$ cat src/rtl/tagged_fifo_dispatch.sv
// Steers one tagged input stream into NUM_FIFOS independent circular FIFOs with per-channel pops.
// Optional saturating dropped-push counter when DISPATCH_DROP_CNT_EN is defined.
module tagged_fifo_dispatch #(
  parameter int NUM_FIFOS = 4,
  parameter int WIDTH     = 8,
  parameter int DEPTH     = 4,
  parameter int TAGWIDTH  = $clog2(NUM_FIFOS)
) (
  input  logic                       clk,
  input  logic                       rst,
  input  logic                       push,
  input  logic [TAGWIDTH-1:0]        tag,
  input  logic [WIDTH-1:0]           data_in,
  output logic                       push_rdy,
  input  logic [NUM_FIFOS-1:0]       pop,
  output logic [NUM_FIFOS*WIDTH-1:0] data_out,
  output logic [NUM_FIFOS-1:0]       vld,
  output logic [NUM_FIFOS-1:0]       full
`ifdef DISPATCH_DROP_CNT_EN
  ,
  output logic [7:0]                 drop_cnt
`endif
);

  localparam int PW = $clog2(DEPTH);
  localparam int CW = $clog2(DEPTH + 1);
  localparam logic [PW-1:0] LP_PTR_LAST = PW'(DEPTH - 1);
  localparam logic [CW-1:0] LP_CNT_FULL = CW'(DEPTH);

  logic [WIDTH-1:0]     r_mem    [NUM_FIFOS][DEPTH];
  logic [PW-1:0]        r_wr_ptr [NUM_FIFOS];
  logic [PW-1:0]        r_rd_ptr [NUM_FIFOS];
  logic [CW-1:0]        r_cnt    [NUM_FIFOS];
  logic [NUM_FIFOS-1:0] w_push_ch;
  logic [NUM_FIFOS-1:0] w_pop_ch;

  function automatic logic [PW-1:0] ptr_inc(input logic [PW-1:0] p);
    return (p == LP_PTR_LAST) ? '0 : p + 1'b1;
  endfunction

  // An out-of-range tag matches no channel, so push_rdy stays low for it.
  always_comb begin
    push_rdy  = 1'b0;
    w_push_ch = '0;
    for (int k = 0; k < NUM_FIFOS; k++) begin
      if (tag == TAGWIDTH'(k)) begin
        push_rdy     = !full[k];
        w_push_ch[k] = push && !full[k];
      end
    end
  end

  assign w_pop_ch = pop & vld;

  for (genvar k = 0; k < NUM_FIFOS; k++) begin : g_ch
    assign vld[k]                       = (r_cnt[k] != '0);
    assign full[k]                      = (r_cnt[k] == LP_CNT_FULL);
    assign data_out[k*WIDTH +: WIDTH]   = r_mem[k][r_rd_ptr[k]];
  end

  always_ff @(posedge clk or posedge rst) begin
    if (rst) begin
      for (int k = 0; k < NUM_FIFOS; k++) begin
        r_wr_ptr[k] <= '0;
        r_rd_ptr[k] <= '0;
        r_cnt[k]    <= '0;
        for (int e = 0; e < DEPTH; e++) r_mem[k][e] <= '0;
      end
    end else begin
      for (int k = 0; k < NUM_FIFOS; k++) begin
        if (w_push_ch[k]) begin
          r_mem[k][r_wr_ptr[k]] <= data_in;
          r_wr_ptr[k]           <= ptr_inc(r_wr_ptr[k]);
        end
        if (w_pop_ch[k]) r_rd_ptr[k] <= ptr_inc(r_rd_ptr[k]);
        case ({w_push_ch[k], w_pop_ch[k]})
          2'b10:   r_cnt[k] <= r_cnt[k] + 1'b1;
          2'b01:   r_cnt[k] <= r_cnt[k] - 1'b1;
          default: r_cnt[k] <= r_cnt[k];
        endcase
      end
    end
  end

`ifdef DISPATCH_DROP_CNT_EN
  logic [7:0] r_drop_cnt;
  logic       w_drop;

  function automatic logic [7:0] sat_inc(input logic [7:0] v);
    return (v == 8'hFF) ? v : v + 8'd1;
  endfunction

  assign w_drop   = push && !push_rdy;
  assign drop_cnt = r_drop_cnt;

  always_ff @(posedge clk or posedge rst) begin
    if (rst)         r_drop_cnt <= '0;
    else if (w_drop) r_drop_cnt <= sat_inc(r_drop_cnt);
  end
`endif

endmodule

$ cat config.mk
export PLATFORM = asap7
export DESIGN_NAME = tagged_fifo_dispatch
export DESIGN_NICKNAME = d
export VERILOG_FILES = /design/src/rtl/tagged_fifo_dispatch.sv
export SDC_FILE = /design/constraint.sdc
export NUM_CORES = 1
export LEC_CHECK = 0
export ABC_AREA = 1
export BUFFER_PORTS_ARGS = -buffer_cell BUFx3_ASAP7_75t_R
export CAP_MARGIN = 30
export CORE_ASPECT_RATIO = 0.75
export CORE_MARGIN = 0.75
export CORE_UTILIZATION = 65
export CORNER = TC
export DETAILED_ROUTE_END_ITERATION = 6
export HOLD_SLACK_MARGIN = 15.0
export PLACE_DENSITY = 0.92
export SKIP_LAST_GASP = 1
export SYNTH_ARGS = -nofsm -noshare
export SYNTH_HDL_FRONTEND = slang
export SYNTH_SLANG_ARGS = --single-unit
$ cat constraint.sdc
# times in ps, capacitances in fF
create_clock -name clk -period 1150 [get_ports clk]
set_clock_uncertainty 15 [all_clocks]
set_input_delay 57.5 -clock clk [delete_from_list [all_inputs] [get_ports clk]]
set_output_delay 57.5 -clock clk [all_outputs]
set_load 0.5 [all_outputs]
==> impl_metrics.sql, run 1 <==
INSERT INTO impl_metrics (metric_group, metric, value, unit) VALUES
('cells_and_area', 'share_of_final_layout_standard_cells_stronger_than_drive_strength_1', '15.67', '%'),
('floorplan', 'dieHeight', '13.68', 'um'),
('yosys', 'warning_count_from_the_yosys_run', '1', ''),
('detailed_routing', 'antenna_violating_nets_post_route', '0', ''),
('critical_path', 'critical-path-top-cell-by-count', 'AO21x1_ASAP7_75t_R', ''),
('power', 'vdd_ir_drop_max', '2703', 'uV'),
('detailed_routing', 'route.detailed.drc', '0', ''),
('clocking', 'numClockSinks', '156', ''),
('critical_path', 'timing.critical_path.to_type', 'output port', ''),
('detailed_routing', 'dr.pass1.iters', '4', ''),
('global_routing', 'largest_net_degree_at_the_start_of_global_routing', '89', ''),
('floorplan', 'floorplan.io_pins', '58', ''),
('clocking', 'postCtsSetupRepairBufs', '0', ''),
('sta', 'unrepaired_setup_endpoints_after_global_routing', 'false', ''),
('sta', 'setup-tns-final', '0', 'ps'),
('power', 'share_comb_of_total_power', '42.4', '%'),
('global_routing', 'grt_first_pass_wirelength', '3794', 'um'),
('floorplan', 'std_cell_rows', '44', ''),
('critical_path', 'crit_path_max_fanout', '19', ''),
('yosys', 'syn_avg_cell_area', '0.1480', 'um2'),
('power', 'clock_share_of_power', '15.5', '%'),
('cells_and_area', 'area.growth.synth_to_final', '11.38', '%'),
('power', 'int_power', '565.9', 'uW'),
('global_routing', 'first_global_vias', '7566', ''),
('power', 'lkg_pwr', '90.40', 'nW'),
('sta', 'hold_violations', '0', ''),
('placement', 'detailed_place_hpwl', '1582', 'um'),
('critical_path', 'cp.buffers_inverters', '2', ''),
('critical_path', 'critical_path.top_delay_family', 'flip-flops', ''),
('clocking', 'clk_pin_slew', '17', 'ps'),
('critical_path', 'critPathSlowestCell', 'DFFASRHQNx1_ASAP7_75t_R', ''),
('critical_path', 'critical_path_class', 'register to output port', ''),
('power', 'share_seq_of_total_power', '42.1', '%'),
('sta', 'max_freq', '2150', 'MHz'),
('floorplan', 'dieArea', '242.5', 'um2'),
('power', 'power.density', '6277', 'nW/um2'),
('worst_hold_path', 'holdCritPathClass', 'primary input to register', ''),
('yosys', 'synth_seq_cells', '156', ''),
('yosys', 'synthCells', '868', ''),
('critical_path', 'worst_ep_arrival_time', '393', 'ps'),
('sta', 'transition_time_at_the_pin_with_the_least_slew_margin', '249.7', 'ps'),
('clocking', 'clock-root-buffer', 'BUFx4_ASAP7_75t_R', ''),
('sta', 'setup_violations', '0', ''),
('outcome', 'status', 'finished, final reports clean', ''),
('flow_run', 'maxCapViolCount', '0', ''),
('cells_and_area', 'final_nets', '1076', ''),
('critical_path', 'worstPathRequired', '1078', 'ps'),
('clocking', 'cts_max_path_buffers', '2', ''),
('critical_path', 'critical_path.max_stage_delay', '118', 'ps'),
('global_routing', 'grt_usage', '12.10', '%'),
('power', 'sw_frac_of_total', '36.98', '%'),
('clocking', 'tritoncts', 'done', ''),
('placement', 'buffer_ports.inserted', '57', ''),
('sta', 'timing.final.max_slew_violations', '0', ''),
('yosys', 'netlist-cell-type-count', '31', ''),
('placement', 'post_dp_cell_area', '136.6', 'um2'),
('detailed_routing', 'detail_route.wl_per_cell', '1.982', 'um'),
('floorplan', 'die_w', '17.73', 'um'),
('detailed_routing', 'route.final.wire_length', '2299', 'um'),
('cells_and_area', 'antenna_cells', '0', ''),
('cells_and_area', 'final_area', '143.1', 'um2'),
('yosys', 'syn_area', '128.5', 'um2'),
('sta', 'layout_worst_path_cycle_share', '40.45', '%'),
('global_routing', 'grt.overflow.total', '0', ''),
('detailed_routing', 'drt-initial-drc-count', '151', ''),
('clocking', 'worst_skew_pair.late_latency', '85', 'ps'),
('detailed_routing', 'detail_route.vias_per_cell', '7.191', ''),
('clocking', 'maximum_level_of_the_cts_h_tree', '4', ''),
('critical_path', 'crit_path_start_kind', 'register', ''),
('sta', 'finalWorstPathRequiredPeriod', '465.2', 'ps'),
('yosys', 'synth.yosys.seq_area_share', '46.03', '%'),
('detailed_routing', 'count_of_vias_placed_by_the_detailed_router', '8341', ''),
('critical_path', 'cells_along_the_critical_path', 'INVx1 > AO21x1 > AO21x1 > NAND2x1 > BUFx3', ''),
('placement', 'gp_congestion', '0.5531', ''),
('floorplan', 'start_util', '66.75', '%'),
('floorplan', 'placeableCoreArea', '192.5', 'um2'),
('sta', 'max_slew_headroom', '21.97', '%'),
('clocking', 'numCtsBuffers', '17', ''),
('cells_and_area', 'n_fill_cell', '911', ''),
('power', 'p_switching', '332.1', 'uW');
## final cells by class
type / count / area, um2 / share of cell area (%)
multi-input cells: 594 / 60.23 / 42.09
clock inverters: 8 / 0.7144 / 0.4993
clock buffers: 24 / 4.214 / 2.945
inverters: 60 / 2.799 / 1.956
flip-flops and latches: 156 / 59.14 / 41.33
tie cells: 156 / 6.823 / 4.769
repair buffers: 74 / 6.605 / 4.616
well taps: 88 / 2.566 / 1.793
## logic make-up (layout without fill, tap and decap cells)
group           count (synthesis)  in the layout  share of synthesized area [%]
simple gates                  287            287                          21.76
xor+xnor                       24             24                          2.996
other cells                     1            156                        0.03405
flops                         156            156                          46.03
compound gates                283            283                          22.13
buf+inv                       117            166                          7.048
## power by group through the flow
stage          combinational [mW]  sequential [mW]  clock [mW]
2_1_floorplan               0.333            0.347           0
3_3_place_gp                0.372            0.378           0
3_5_place_dp                0.379            0.379           0
4_1_cts                     0.381            0.377       0.140
5_1_grt                     0.400            0.384       0.145
6_report                    0.381            0.378       0.139
## layout by cell type, fill, tap and decap left out, types with 2 or more instances in the layout
| cell | n |
|---|---|
| NOR2x1_ASAP7_75t_R | 18 |
| OAI21x1_ASAP7_75t_R | 111 |
| INVx5_ASAP7_75t_R | 4 |
| XOR2x2_ASAP7_75t_R | 23 |
| INVx1_ASAP7_75t_R | 55 |
| INVx2_ASAP7_75t_R | 2 |
| NAND3x1_ASAP7_75t_R | 11 |
| INVx4_ASAP7_75t_R | 5 |
| NOR3x1_ASAP7_75t_R | 5 |
| AND3x1_ASAP7_75t_R | 10 |
| AO21x1_ASAP7_75t_R | 161 |
| OR2x2_ASAP7_75t_R | 2 |
| INVx3_ASAP7_75t_R | 2 |
| BUFx3_ASAP7_75t_R | 58 |
| NAND2x1_ASAP7_75t_R | 209 |
| NOR2x2_ASAP7_75t_R | 13 |
| NAND2x2_ASAP7_75t_R | 11 |
| DFFASRHQNx1_ASAP7_75t_R | 156 |
| BUFx10_ASAP7_75t_R | 17 |
| AOI22x1_ASAP7_75t_R | 2 |
| BUFx2_ASAP7_75t_R | 19 |
| BUFx8_ASAP7_75t_R | 2 |
| TIEHIx1_ASAP7_75t_R | 156 |
| AOI21x1_ASAP7_75t_R | 8 |
| AND2x2_ASAP7_75t_R | 5 |
## metal layers
metal  wire [um]  GRT usage [%]  up-vias
M1             -              -     3037
M5            39          2.424        0
M6             0              0        0
M4           322          3.106       54
M2           816          30.55     4599
M3          1120          23.39      651
M7             0              0        -
## worst reg2reg max path: cells and delay by family, from the launching register on
family	cells	stage delay, ps
AOI/OAI and AO/OA	1	11
buffers and inverters	1	41
DFF	1	78
and+or+nand+nor	5	195
## synthesized netlist by cell type
library cell             instances  area, um2
INVx2_ASAP7_75t_R                2     0.1166
AOI211x1_ASAP7_75t_R             1     0.1750
NOR2x1_ASAP7_75t_R              18      1.575
BUFx5_ASAP7_75t_R                1     0.1166
DFFASRHQNx1_ASAP7_75t_R        156      59.14
XNOR2x2_ASAP7_75t_R              1     0.1604
BUFx3_ASAP7_75t_R                8     0.6998
NOR2x2_ASAP7_75t_R              13      1.895
OR4x1_ASAP7_75t_R                1     0.1021
AND2x4_ASAP7_75t_R               1     0.1458
AND3x1_ASAP7_75t_R              10     0.8748
INVx4_ASAP7_75t_R                1    0.08748
NAND3x2_ASAP7_75t_R              1     0.2916
TIEHIx1_ASAP7_75t_R              1    0.04374
XOR2x2_ASAP7_75t_R              23      3.689
OAI21x1_ASAP7_75t_R            111      12.95
BUFx4f_ASAP7_75t_R               1     0.1166
NAND3x1_ASAP7_75t_R             11      1.764
NAND2x1_ASAP7_75t_R            209      18.28
BUFx2_ASAP7_75t_R               30      2.187
INVx5_ASAP7_75t_R                1     0.1021
AND2x2_ASAP7_75t_R               5     0.4374
NAND2x2_ASAP7_75t_R             11      1.604
AOI22x1_ASAP7_75t_R              2     0.2916
OR2x2_ASAP7_75t_R                2     0.1750
BUFx12f_ASAP7_75t_R              6      1.575
NOR3x1_ASAP7_75t_R               5     0.8019
INVx1_ASAP7_75t_R               56      2.449
AOI21x1_ASAP7_75t_R              8     0.9331
BUFx6f_ASAP7_75t_R              11      1.604
AO21x1_ASAP7_75t_R             161      14.08
## registers in the layout, summed over array words and instances, names as in the netlist
signal	flops
r_mem	128
r_rd_ptr	8
r_cnt	12
r_wr_ptr	8
## final timing paths
kind	start	end	slack, ps	cells after the start
min in group asynchronous	rst	r_cnt[2]$_DFFE_PP0P_	20	4
worst max register to register	r_cnt[8]$_DFFE_PP0P_	r_mem[78]$_DFFE_PP0P_	789	7
max in group asynchronous	rst	r_mem[104]$_DFFE_PP0P_	898	6
worst min register to register	r_mem[97]$_DFFE_PP0P_	r_mem[97]$_DFFE_PP0P_	41	1
worst min-delay path	data_in[6]	r_mem[94]$_DFFE_PP0P_	19	4
worst max-delay path	r_rd_ptr[2]$_DFFE_PP0P_	data_out[23]	685	5
## per-stage QoR
| stage | hold WS, ps | power (mW) | instances | worst slack (ps) | utilization, % |
|---|---|---|---|---|---|
| final | 19.44 | 0.8981 | 1160 | 684.8 | 74.35 |
| after floorplan | 38.76 | 0.6798 | 1023 | 653.8 | - |
| after CTS | 16.54 | 0.8974 | 1159 | 683.7 | 74.12 |
| after detailed placement | 41.00 | 0.7584 | 1112 | 778.5 | 70.99 |
| after global routing | 15.87 | 0.9290 | 1160 | 665.2 | 74.35 |
| after global placement | 40.29 | 0.7506 | 1112 | 780.8 | 70.99 |
## repair_timing
item / 4_1_cts / 5_1_grt
resized for setup: 0 / 0
hold buffers: 15 / 0
endpoints found under the setup margin: 0 / 0
hold endpoints to repair: 223 / 0
Power figures use the tool's default switching activity.
==> run 2, diff against run 1 <==
--- a/config.mk
+++ b/config.mk
@@ -10,11 +10,11 @@
 export CAP_MARGIN = 30
 export CORE_ASPECT_RATIO = 0.75
 export CORE_MARGIN = 0.75
-export CORE_UTILIZATION = 65
+export CORE_UTILIZATION = 61
 export CORNER = TC
 export DETAILED_ROUTE_END_ITERATION = 6
 export HOLD_SLACK_MARGIN = 15.0
-export PLACE_DENSITY = 0.92
+export PLACE_DENSITY = 0.88
 export SKIP_LAST_GASP = 1
 export SYNTH_ARGS = -nofsm -noshare
 export SYNTH_HDL_FRONTEND = slang
==> constraint.sdc (replaced) <==
# times in ps, capacitances in fF
create_clock -name clk -period 445 [get_ports clk]
set_clock_uncertainty 15 [all_clocks]
set_input_delay 22.25 -clock clk [delete_from_list [all_inputs] [get_ports clk]]
set_output_delay 22.25 -clock clk [all_outputs]
set_load 0.5 [all_outputs]
==> impl_metrics.sql, run 2 (synthesis results as in run 1) <==
INSERT INTO impl_metrics (metric_group, metric, value, unit) VALUES
('outcome', 'status', 'finished, final reports clean', ''),
('floorplan', 'dieHeight', '14.07', 'um'),
('floorplan', 'floorplan.io_pins', '58', ''),
('critical_path', 'worstPathRequired', '408', 'ps'),
('sta', 'max_freq', '2762', 'MHz'),
('power', 'int_power', '1.490', 'mW'),
('critical_path', 'r2r_setup_slack', '100', 'ps'),
('placement', 'gp_congestion', '0.5539', ''),
('cells_and_area', 'fin_util', '71.04', '%'),
('clocking', 'clock-root-buffer', 'BUFx4_ASAP7_75t_R', ''),
('worst_hold_path', 'hold_path.startpoint', 'data_in[7]', ''),
('global_routing', 'grt_first_pass_wirelength', '3928', 'um'),
('power', 'p_switching', '874.5', 'uW'),
('critical_path', 'timing.critical_path.to_type', 'output port', ''),
('sta', 'max_slew_headroom', '40.02', '%'),
('critical_path', 'path_depth_of_the_worst_reg2reg_path', '6', ''),
('sta', 'setup-tns-final', '0', 'ps'),
('clocking', 'clk_pin_slew', '17', 'ps'),
('critical_path', 'crit_path_start_kind', 'register', ''),
('floorplan', 'dieArea', '256.8', 'um2'),
('detailed_routing', 'wl_m3', '1246', 'um'),
('sta', 'timing.final.max_slew_violations', '0', ''),
('power', 'share_comb_of_total_power', '45.3', '%'),
('worst_hold_path', 'holdCritPathClass', 'primary input to register', ''),
('clocking', 'maximum_level_of_the_cts_h_tree', '4', ''),
('detailed_routing', 'route.final.wire_length', '2424', 'um'),
('detailed_routing', 'detail_route.vias_per_cell', '7.066', ''),
('global_routing', 'grt_usage', '11.90', '%'),
('cells_and_area', 'antenna_cells', '0', ''),
('sta', 'layout_worst_path_cycle_share', '81.36', '%'),
('cells_and_area', 'n_fill_cell', '998', ''),
('cells_and_area', 'instances_no_fill', '1226', ''),
('detailed_routing', 'drt-m2-wl', '825', 'um'),
('cells_and_area', 'area.growth.synth_to_final', '14.98', '%'),
('power', 'vdd_ir_drop_max', '4267', 'uV'),
('sta', 'transition_time_at_the_pin_with_the_least_slew_margin', '191.9', 'ps'),
('flow_run', 'maxCapViolCount', '0', ''),
('power', 'share_seq_of_total_power', '39.6', '%'),
('floorplan', 'std_cell_rows', '46', ''),
('sta', 'finalWorstPathRequiredPeriod', '362.0', 'ps'),
('detailed_routing', 'detail_route.wl_per_cell', '1.977', 'um'),
('sta', 'setup_violations', '0', ''),
('placement', 'placed_cells_incl_taps', '1125', ''),
('power', 'lkg_pwr', '95.44', 'nW'),
('placement', 'post_dp_cell_area', '137.7', 'um2'),
('cells_and_area', 'largest_reg_flops', '128', ''),
('sta', 'unrepaired_setup_endpoints_after_global_routing', 'false', ''),
('clocking', 'numCtsBuffers', '17', ''),
('power', 'sw_frac_of_total', '36.99', '%'),
('floorplan', 'start_util', '61.79', '%'),
('power', 'clock_share_of_power', '15.0', '%'),
('clocking', 'worst_skew_pair.late_latency', '86', 'ps'),
('power', 'power.density', '16010', 'nW/um2'),
('detailed_routing', 'drt-initial-drc-count', '230', ''),
('cells_and_area', 'layout_commonest_cell', 'NAND2x1_ASAP7_75t_R', ''),
('floorplan', 'die_w', '18.26', 'um'),
('critical_path', 'crit_path_max_fanout', '9', ''),
('cells_and_area', 'most-common-layout-cells', 'NAND2x1_ASAP7_75t_R, AO21x1_ASAP7_75t_R, DFFASRHQNx1_ASAP7_75t_R, TIEHIx1_ASAP7_75t_R, OAI21x1_ASAP7_75t_R', ''),
('cells_and_area', 'largestRegisters', 'r_mem (128), r_cnt (12)', ''),
('clocking', 'cts_max_path_buffers', '2', ''),
('power', 'totalPowerFinal', '2.364', 'mW'),
('critical_path', 'worst_ep_arrival_time', '325', 'ps'),
('worst_hold_path', 'worst_hold_path.num_cells', '5', ''),
('detailed_routing', 'route.detailed.drc', '0', ''),
('detailed_routing', 'm4_wirelength', '310', 'um'),
('critical_path', 'critical_path_class', 'register to output port', ''),
('cells_and_area', 'regMostFlops', 'r_mem', ''),
('floorplan', 'placeableCoreArea', '207.9', 'um2'),
('cells_and_area', 'final_nets', '1140', ''),
('placement', 'detailed_place_hpwl', '1615', 'um'),
('global_routing', 'first_global_vias', '7983', ''),
('global_routing', 'grt.overflow.total', '0', ''),
('clocking', 'tritoncts', 'done', ''),
('detailed_routing', 'count_of_vias_placed_by_the_detailed_router', '8663', ''),
('critical_path', 'timing.rr.end', 'r_mem[107]$_DFFE_PP0P_', ''),
('worst_hold_path', 'hold_path_end', 'r_mem[79]$_DFFE_PP0P_', ''),
('detailed_routing', 'antenna_violating_nets_post_route', '0', ''),
('cells_and_area', 'share_of_final_layout_standard_cells_stronger_than_drive_strength_1', '20.28', '%'),
('clocking', 'postCtsSetupRepairBufs', '0', ''),
('sta', 'hold_violations', '0', ''),
('global_routing', 'largest_net_degree_at_the_start_of_global_routing', '90', ''),
('clocking', 'numClockSinks', '156', ''),
('cells_and_area', 'final_area', '147.7', 'um2'),
('placement', 'buffer_ports.inserted', '57', ''),
('detailed_routing', 'dr.pass1.iters', '4', ''),
('critical_path', 'r2r_path_start', 'r_cnt[9]$_DFFE_PP0P_', '');
## run 2: how the worst max path moves through the flow
stage	to	slack [ps]	start
2_1_floorplan	r_mem[68]$_DFFE_PP0P_	142	r_cnt[8]$_DFFE_PP0P_
3_3_place_gp	r_mem[105]$_DFFE_PP0P_	113	r_cnt[10]$_DFFE_PP0P_
3_5_place_dp	r_mem[104]$_DFFE_PP0P_	105	r_cnt[9]$_DFFE_PP0P_
4_1_cts	data_out[0]	82	r_rd_ptr[7]$_DFFE_PP0P_
5_1_grt	data_out[0]	69	r_rd_ptr[7]$_DFFE_PP0P_
6_report	data_out[0]	83	r_rd_ptr[7]$_DFFE_PP0P_
## run 2: cell type report
| type | instances | area [um2] | share of cell area, % |
|---|---|---|---|
| tie cells | 156 | 6.823 | 4.619 |
| inverters | 60 | 2.799 | 1.895 |
| flip-flops and latches | 156 | 59.14 | 40.04 |
| multi-input cells | 594 | 60.23 | 40.78 |
| repair buffers | 138 | 11.26 | 7.620 |
| clock inverters | 9 | 0.7582 | 0.5133 |
| clock buffers | 21 | 4.024 | 2.724 |
| well taps | 92 | 2.683 | 1.816 |
## run 2: what timing repair did
item                                   in CTS  in global routing
endpoints found under the hold margin     242                  3
setup endpoints to repair                   0                  0
hold buffers                               69                  2
## run 2: stage by stage
step	hold WS (ps)	worst slack [ps]
after global placement	40.60	113.4
after CTS	15.16	82.28
after detailed placement	41.12	104.9
after global routing	15.91	69.24
final	16.33	82.96
after floorplan	13.31	142.3
## run 2: per-layer routing
metal / vias to the layer above / GRT usage [%] / share of wire, %
M1: 3164 / - / -
M2: 4821 / 28.21 / 34
M3: 628 / 24.65 / 51
M4: 50 / 2.980 / 13
M5: 0 / 2.404 / 1.7
M6: 0 / 0 / 0
M7: - / 0 / 0
## run 2: power groups by stage
stage               Combinational, mW  Clock (mW)  Sequential (mW)
detailed placement               1.03           0            0.943
finish                           1.07       0.355            0.937
floorplan                       0.859           0            0.895
global route                     1.12       0.370            0.950
global placement                 1.01           0            0.938
CTS                              1.07       0.357            0.935
## run 2: critical path, stage by stage, from the launching register on
cell                     delay (ps)
DFFASRHQNx1_ASAP7_75t_R          93
INVx1_ASAP7_75t_R                54
AO21x1_ASAP7_75t_R               34
AO21x1_ASAP7_75t_R               24
NAND2x1_ASAP7_75t_R              15
BUFx3_ASAP7_75t_R                18
==> run 3, diff against run 2 <==
--- a/config.mk
+++ b/config.mk
@@ -5,7 +5,7 @@
 export SDC_FILE = /design/constraint.sdc
 export NUM_CORES = 1
 export LEC_CHECK = 0
-export ABC_AREA = 1
+export ABC_AREA = 0
 export BUFFER_PORTS_ARGS = -buffer_cell BUFx3_ASAP7_75t_R
 export CAP_MARGIN = 30
 export CORE_ASPECT_RATIO = 0.75
==> constraint.sdc (replaced) <==
# times in ps, capacitances in fF
create_clock -name clk -period 375 [get_ports clk]
set_clock_uncertainty 15 [all_clocks]
set_input_delay 18.75 -clock clk [delete_from_list [all_inputs] [get_ports clk]]
set_output_delay 18.75 -clock clk [all_outputs]
set_load 0.5 [all_outputs]
==> impl_metrics.sql, run 3 <==
INSERT INTO impl_metrics (metric_group, metric, value, unit) VALUES
('placement', 'gp_congestion', '0.5810', ''),
('critical_path', 'crit_path_max_fanout', '32', ''),
('floorplan', 'std_cell_rows', '46', ''),
('yosys', 'syn_area', '127.2', 'um2'),
('clocking', 'clk_pin_slew', '16', 'ps'),
('sta', 'hold_violations', '0', ''),
('detailed_routing', 'detail_route.vias_per_cell', '7.450', ''),
('yosys', 'synth_top_cells_by_area', 'DFFASRHQNx1_ASAP7_75t_R, OA21x2_ASAP7_75t_R, AO21x1_ASAP7_75t_R', ''),
('yosys', 'warning_count_from_the_yosys_run', '1', ''),
('placement', 'buffer_ports.inserted', '57', ''),
('yosys', 'syn_avg_cell_area', '0.1391', 'um2'),
('sta', 'transition_time_at_the_pin_with_the_least_slew_margin', '148.8', 'ps'),
('floorplan', 'placeableCoreArea', '206.6', 'um2'),
('sta', 'max_freq', '2751', 'MHz'),
('floorplan', 'die_w', '18.18', 'um'),
('cells_and_area', 'final_nets', '1182', ''),
('yosys', 'synthCells', '915', ''),
('critical_path', 'worst_ep_arrival_time', '330', 'ps'),
('power', 'totalPowerFinal', '2.962', 'mW'),
('sta', 'max_slew_headroom', '53.49', '%'),
('cells_and_area', 'largest_reg_flops', '128', ''),
('cells_and_area', 'sequential_cell_area', '59.14', 'um2'),
('floorplan', 'start_util', '61.60', '%'),
('cells_and_area', 'antenna_cells', '0', ''),
('yosys', 'synth_top_area_share', '46.48', '%'),
('yosys', 'post-synth-top-area-cell', 'DFFASRHQNx1_ASAP7_75t_R', ''),
('detailed_routing', 'drt-initial-drc-count', '244', ''),
('flow_run', 'maxCapViolCount', '0', ''),
('cells_and_area', 'largestRegisters', 'r_mem (128), r_cnt (12)', ''),
('detailed_routing', 'route.final.wire_length', '2725', 'um'),
('global_routing', 'grt.overflow.total', '0', ''),
('floorplan', 'dieHeight', '14.01', 'um'),
('cells_and_area', 'area.growth.synth_to_final', '16.50', '%'),
('power', 'power.density', '19980', 'nW/um2'),
('floorplan', 'dieArea', '254.6', 'um2'),
('placement', 'detailed_place_hpwl', '1743', 'um'),
('worst_hold_path', 'holdCritPathClass', 'primary input to asynchronous set/reset pin', ''),
('global_routing', 'first_global_vias', '8284', ''),
('critical_path', 'timing.critical_path.to_type', 'output port', ''),
('clocking', 'numCtsBuffers', '17', ''),
('detailed_routing', 'dr.pass1.iters', '5', ''),
('critical_path', 'worstPathRequired', '341', 'ps'),
('clocking', 'numClockSinks', '156', ''),
('sta', 'timing.final.max_slew_violations', '0', ''),
('yosys', 'yosys.cell_count.top_type', 'DFFASRHQNx1_ASAP7_75t_R', ''),
('sta', 'holdWs', '14.67', 'ps'),
('sta', 'setup_violations', '0', ''),
('yosys', 'netlist-cell-type-count', '33', ''),
('cells_and_area', 'n_fill_cell', '1025', ''),
('detailed_routing', 'count_of_vias_placed_by_the_detailed_router', '9462', ''),
('detailed_routing', 'detail_route.wl_per_cell', '2.146', 'um'),
('global_routing', 'grt_usage', '13.27', '%'),
('cells_and_area', 'share_of_final_layout_standard_cells_stronger_than_drive_strength_1', '34.97', '%'),
('clocking', 'cts_max_path_buffers', '2', ''),
('clocking', 'maximum_level_of_the_cts_h_tree', '4', ''),
('global_routing', 'largest_net_degree_at_the_start_of_global_routing', '62', ''),
('critical_path', 'critical_path_class', 'register to output port', ''),
('yosys', 'post_synth_most_frequent_cells', 'DFFASRHQNx1_ASAP7_75t_R, INVx1_ASAP7_75t_R, OA21x2_ASAP7_75t_R', ''),
('clocking', 'tritoncts', 'done', ''),
('sta', 'unrepaired_setup_endpoints_after_global_routing', 'false', ''),
('outcome', 'status', 'finished, final reports clean', ''),
('yosys', 'synth.yosys.seq_area_share', '46.48', '%'),
('yosys', 'synth_seq_cells', '156', ''),
('sta', 'setup-tns-final', '0', 'ps'),
('detailed_routing', 'route.detailed.drc', '0', ''),
('sta', 'finalWorstPathRequiredPeriod', '363.5', 'ps'),
('yosys', 'most_common_flop_cell_mapped_by_yosys', 'DFFASRHQNx1_ASAP7_75t_R', ''),
('sta', 'layout_worst_path_cycle_share', '96.92', '%'),
('power', 'vdd_ir_drop_max', '11200', 'uV'),
('floorplan', 'floorplan.io_pins', '58', ''),
('yosys', 'synthArstFlopShare', '100.0', '%'),
('cells_and_area', 'regMostFlops', 'r_mem', ''),
('cells_and_area', 'most-common-layout-cells', 'DFFASRHQNx1_ASAP7_75t_R, TIEHIx1_ASAP7_75t_R, INVx1_ASAP7_75t_R', ''),
('clocking', 'clock-root-buffer', 'BUFx4_ASAP7_75t_R', ''),
('critical_path', 'crit_path_start_kind', 'register', ''),
('global_routing', 'grt_first_pass_wirelength', '4268', 'um'),
('cells_and_area', 'multi_input_area', '56.12', 'um2'),
('detailed_routing', 'antenna_violating_nets_post_route', '0', ''),
('clocking', 'worst_skew_pair.late_latency', '89', 'ps'),
('power', 'lkg_pwr', '99.34', 'nW');
[run 3: cell count changes in the layout (fill, tap and decap cells not counted), sizes merged, moves of 6 or more]
cell / before / now
AND2: 6 / 17
AO21: 161 / 122
AOI21: 8 / 2
BUF: 159 / 170
INV: 69 / 147
NAND2: 220 / 67
OA21: 0 / 140
OA211: 0 / 38
OAI21: 111 / 1
OR4: 1 / 67
XNOR2: 1 / 22
XOR2: 23 / 3
[run 3: path summary, 6_finish.rpt]
check                                   startpoint                     end  slack, ps  depth (start not counted)
max                        r_rd_ptr[0]$_DFFE_PP0P_            data_out[24]         12                          5
min in group clk                            pop[0]   r_cnt[10]$_DFFE_PP0P_         16                          7
min reg2reg                   r_mem[0]$_DFFE_PP0P_    r_mem[0]$_DFFE_PP0P_         57                          2
min                                            rst  r_mem[112]$_DFFE_PP0P_         15                          7
max reg2reg                   r_cnt[6]$_DFFE_PP0P_   r_mem[91]$_DFFE_PP0P_         64                          6
max in group asynchronous                      rst   r_mem[33]$_DFFE_PP0P_        265                          7
[run 3: timing repair]
action	in CTS	in global routing
setup buffers	0	5
endpoints found under the hold margin	238	0
setup endpoints to repair	0	3
hold buffers	65	0
[run 3: power breakdown]
| group | total [mW] | leakage, nW | internal (mW) | switching [mW] |
|---|---|---|---|---|
| Sequential | 1.09 | 28.4 | 0.876 | 0.209 |
| Combinational | 1.42 | 63.3 | 0.814 | 0.605 |
| Clock | 0.457 | 7.63 | 0.275 | 0.182 |
| Total | 2.96 | 99.3 | 1.97 | 0.996 |
[run 3: critical path: stages (launching register included)]
cell and delay [ps]:
DFFASRHQNx1_ASAP7_75t_R 68, BUFx3_ASAP7_75t_R 56, NAND2x1_ASAP7_75t_R 22, OA211x2_ASAP7_75t_R 40
AO21x1_ASAP7_75t_R 24, BUFx3_ASAP7_75t_R 18
[run 3: kinds of logic (layout without fill, tap and decap cells)]
family	count (synthesis)	in the layout	share of synthesized area [%]
buffers and inverters	209	317	9.385
flip-flops	156	156	46.48
AND/OR/NAND/NOR	215	215	16.65
AO/OA/AOI/OAI	309	309	24.30
other	1	156	0.03438
XOR/XNOR	25	25	3.151
[run 3: layer usage]
metal / vias to the layer above / track usage, % / routed length [um]
M3: 862 / 26.04 / 1347
M2: 5129 / 33.44 / 909
M4: 59 / 3.737 / 430
M5: 0 / 2.152 / 38
M1: 3412 / - / -
M6: 0 / 0 / 0
M7: - / 0 / 0
[run 3: layout make-up]
cell class,count,area share [%]
Sequential cell,156,39.89
Multi-Input combinational cell,549,37.86
Timing Repair Buffer,141,7.908
Tie cell,156,4.603
Inverter,144,4.308
Clock buffer,29,3.452
Tap cell,92,1.810
Clock inverter,3,0.1672
[run 3: stage by stage]
stage / area [um2] / worst slack, ps / std cells / util, %
6_report: 148.2 / 11.54 / 1270 / 71.76
5_1_grt: 148.2 / 1.276 / 1270 / 71.76
4_1_cts: 147.8 / 8.633 / 1265 / 71.55
2_1_floorplan: 134.0 / 118.7 / 1070 / -
3_5_place_dp: 137.6 / 76.32 / 1168 / 66.61
3_3_place_gp: 137.6 / 82.51 / 1168 / 66.61
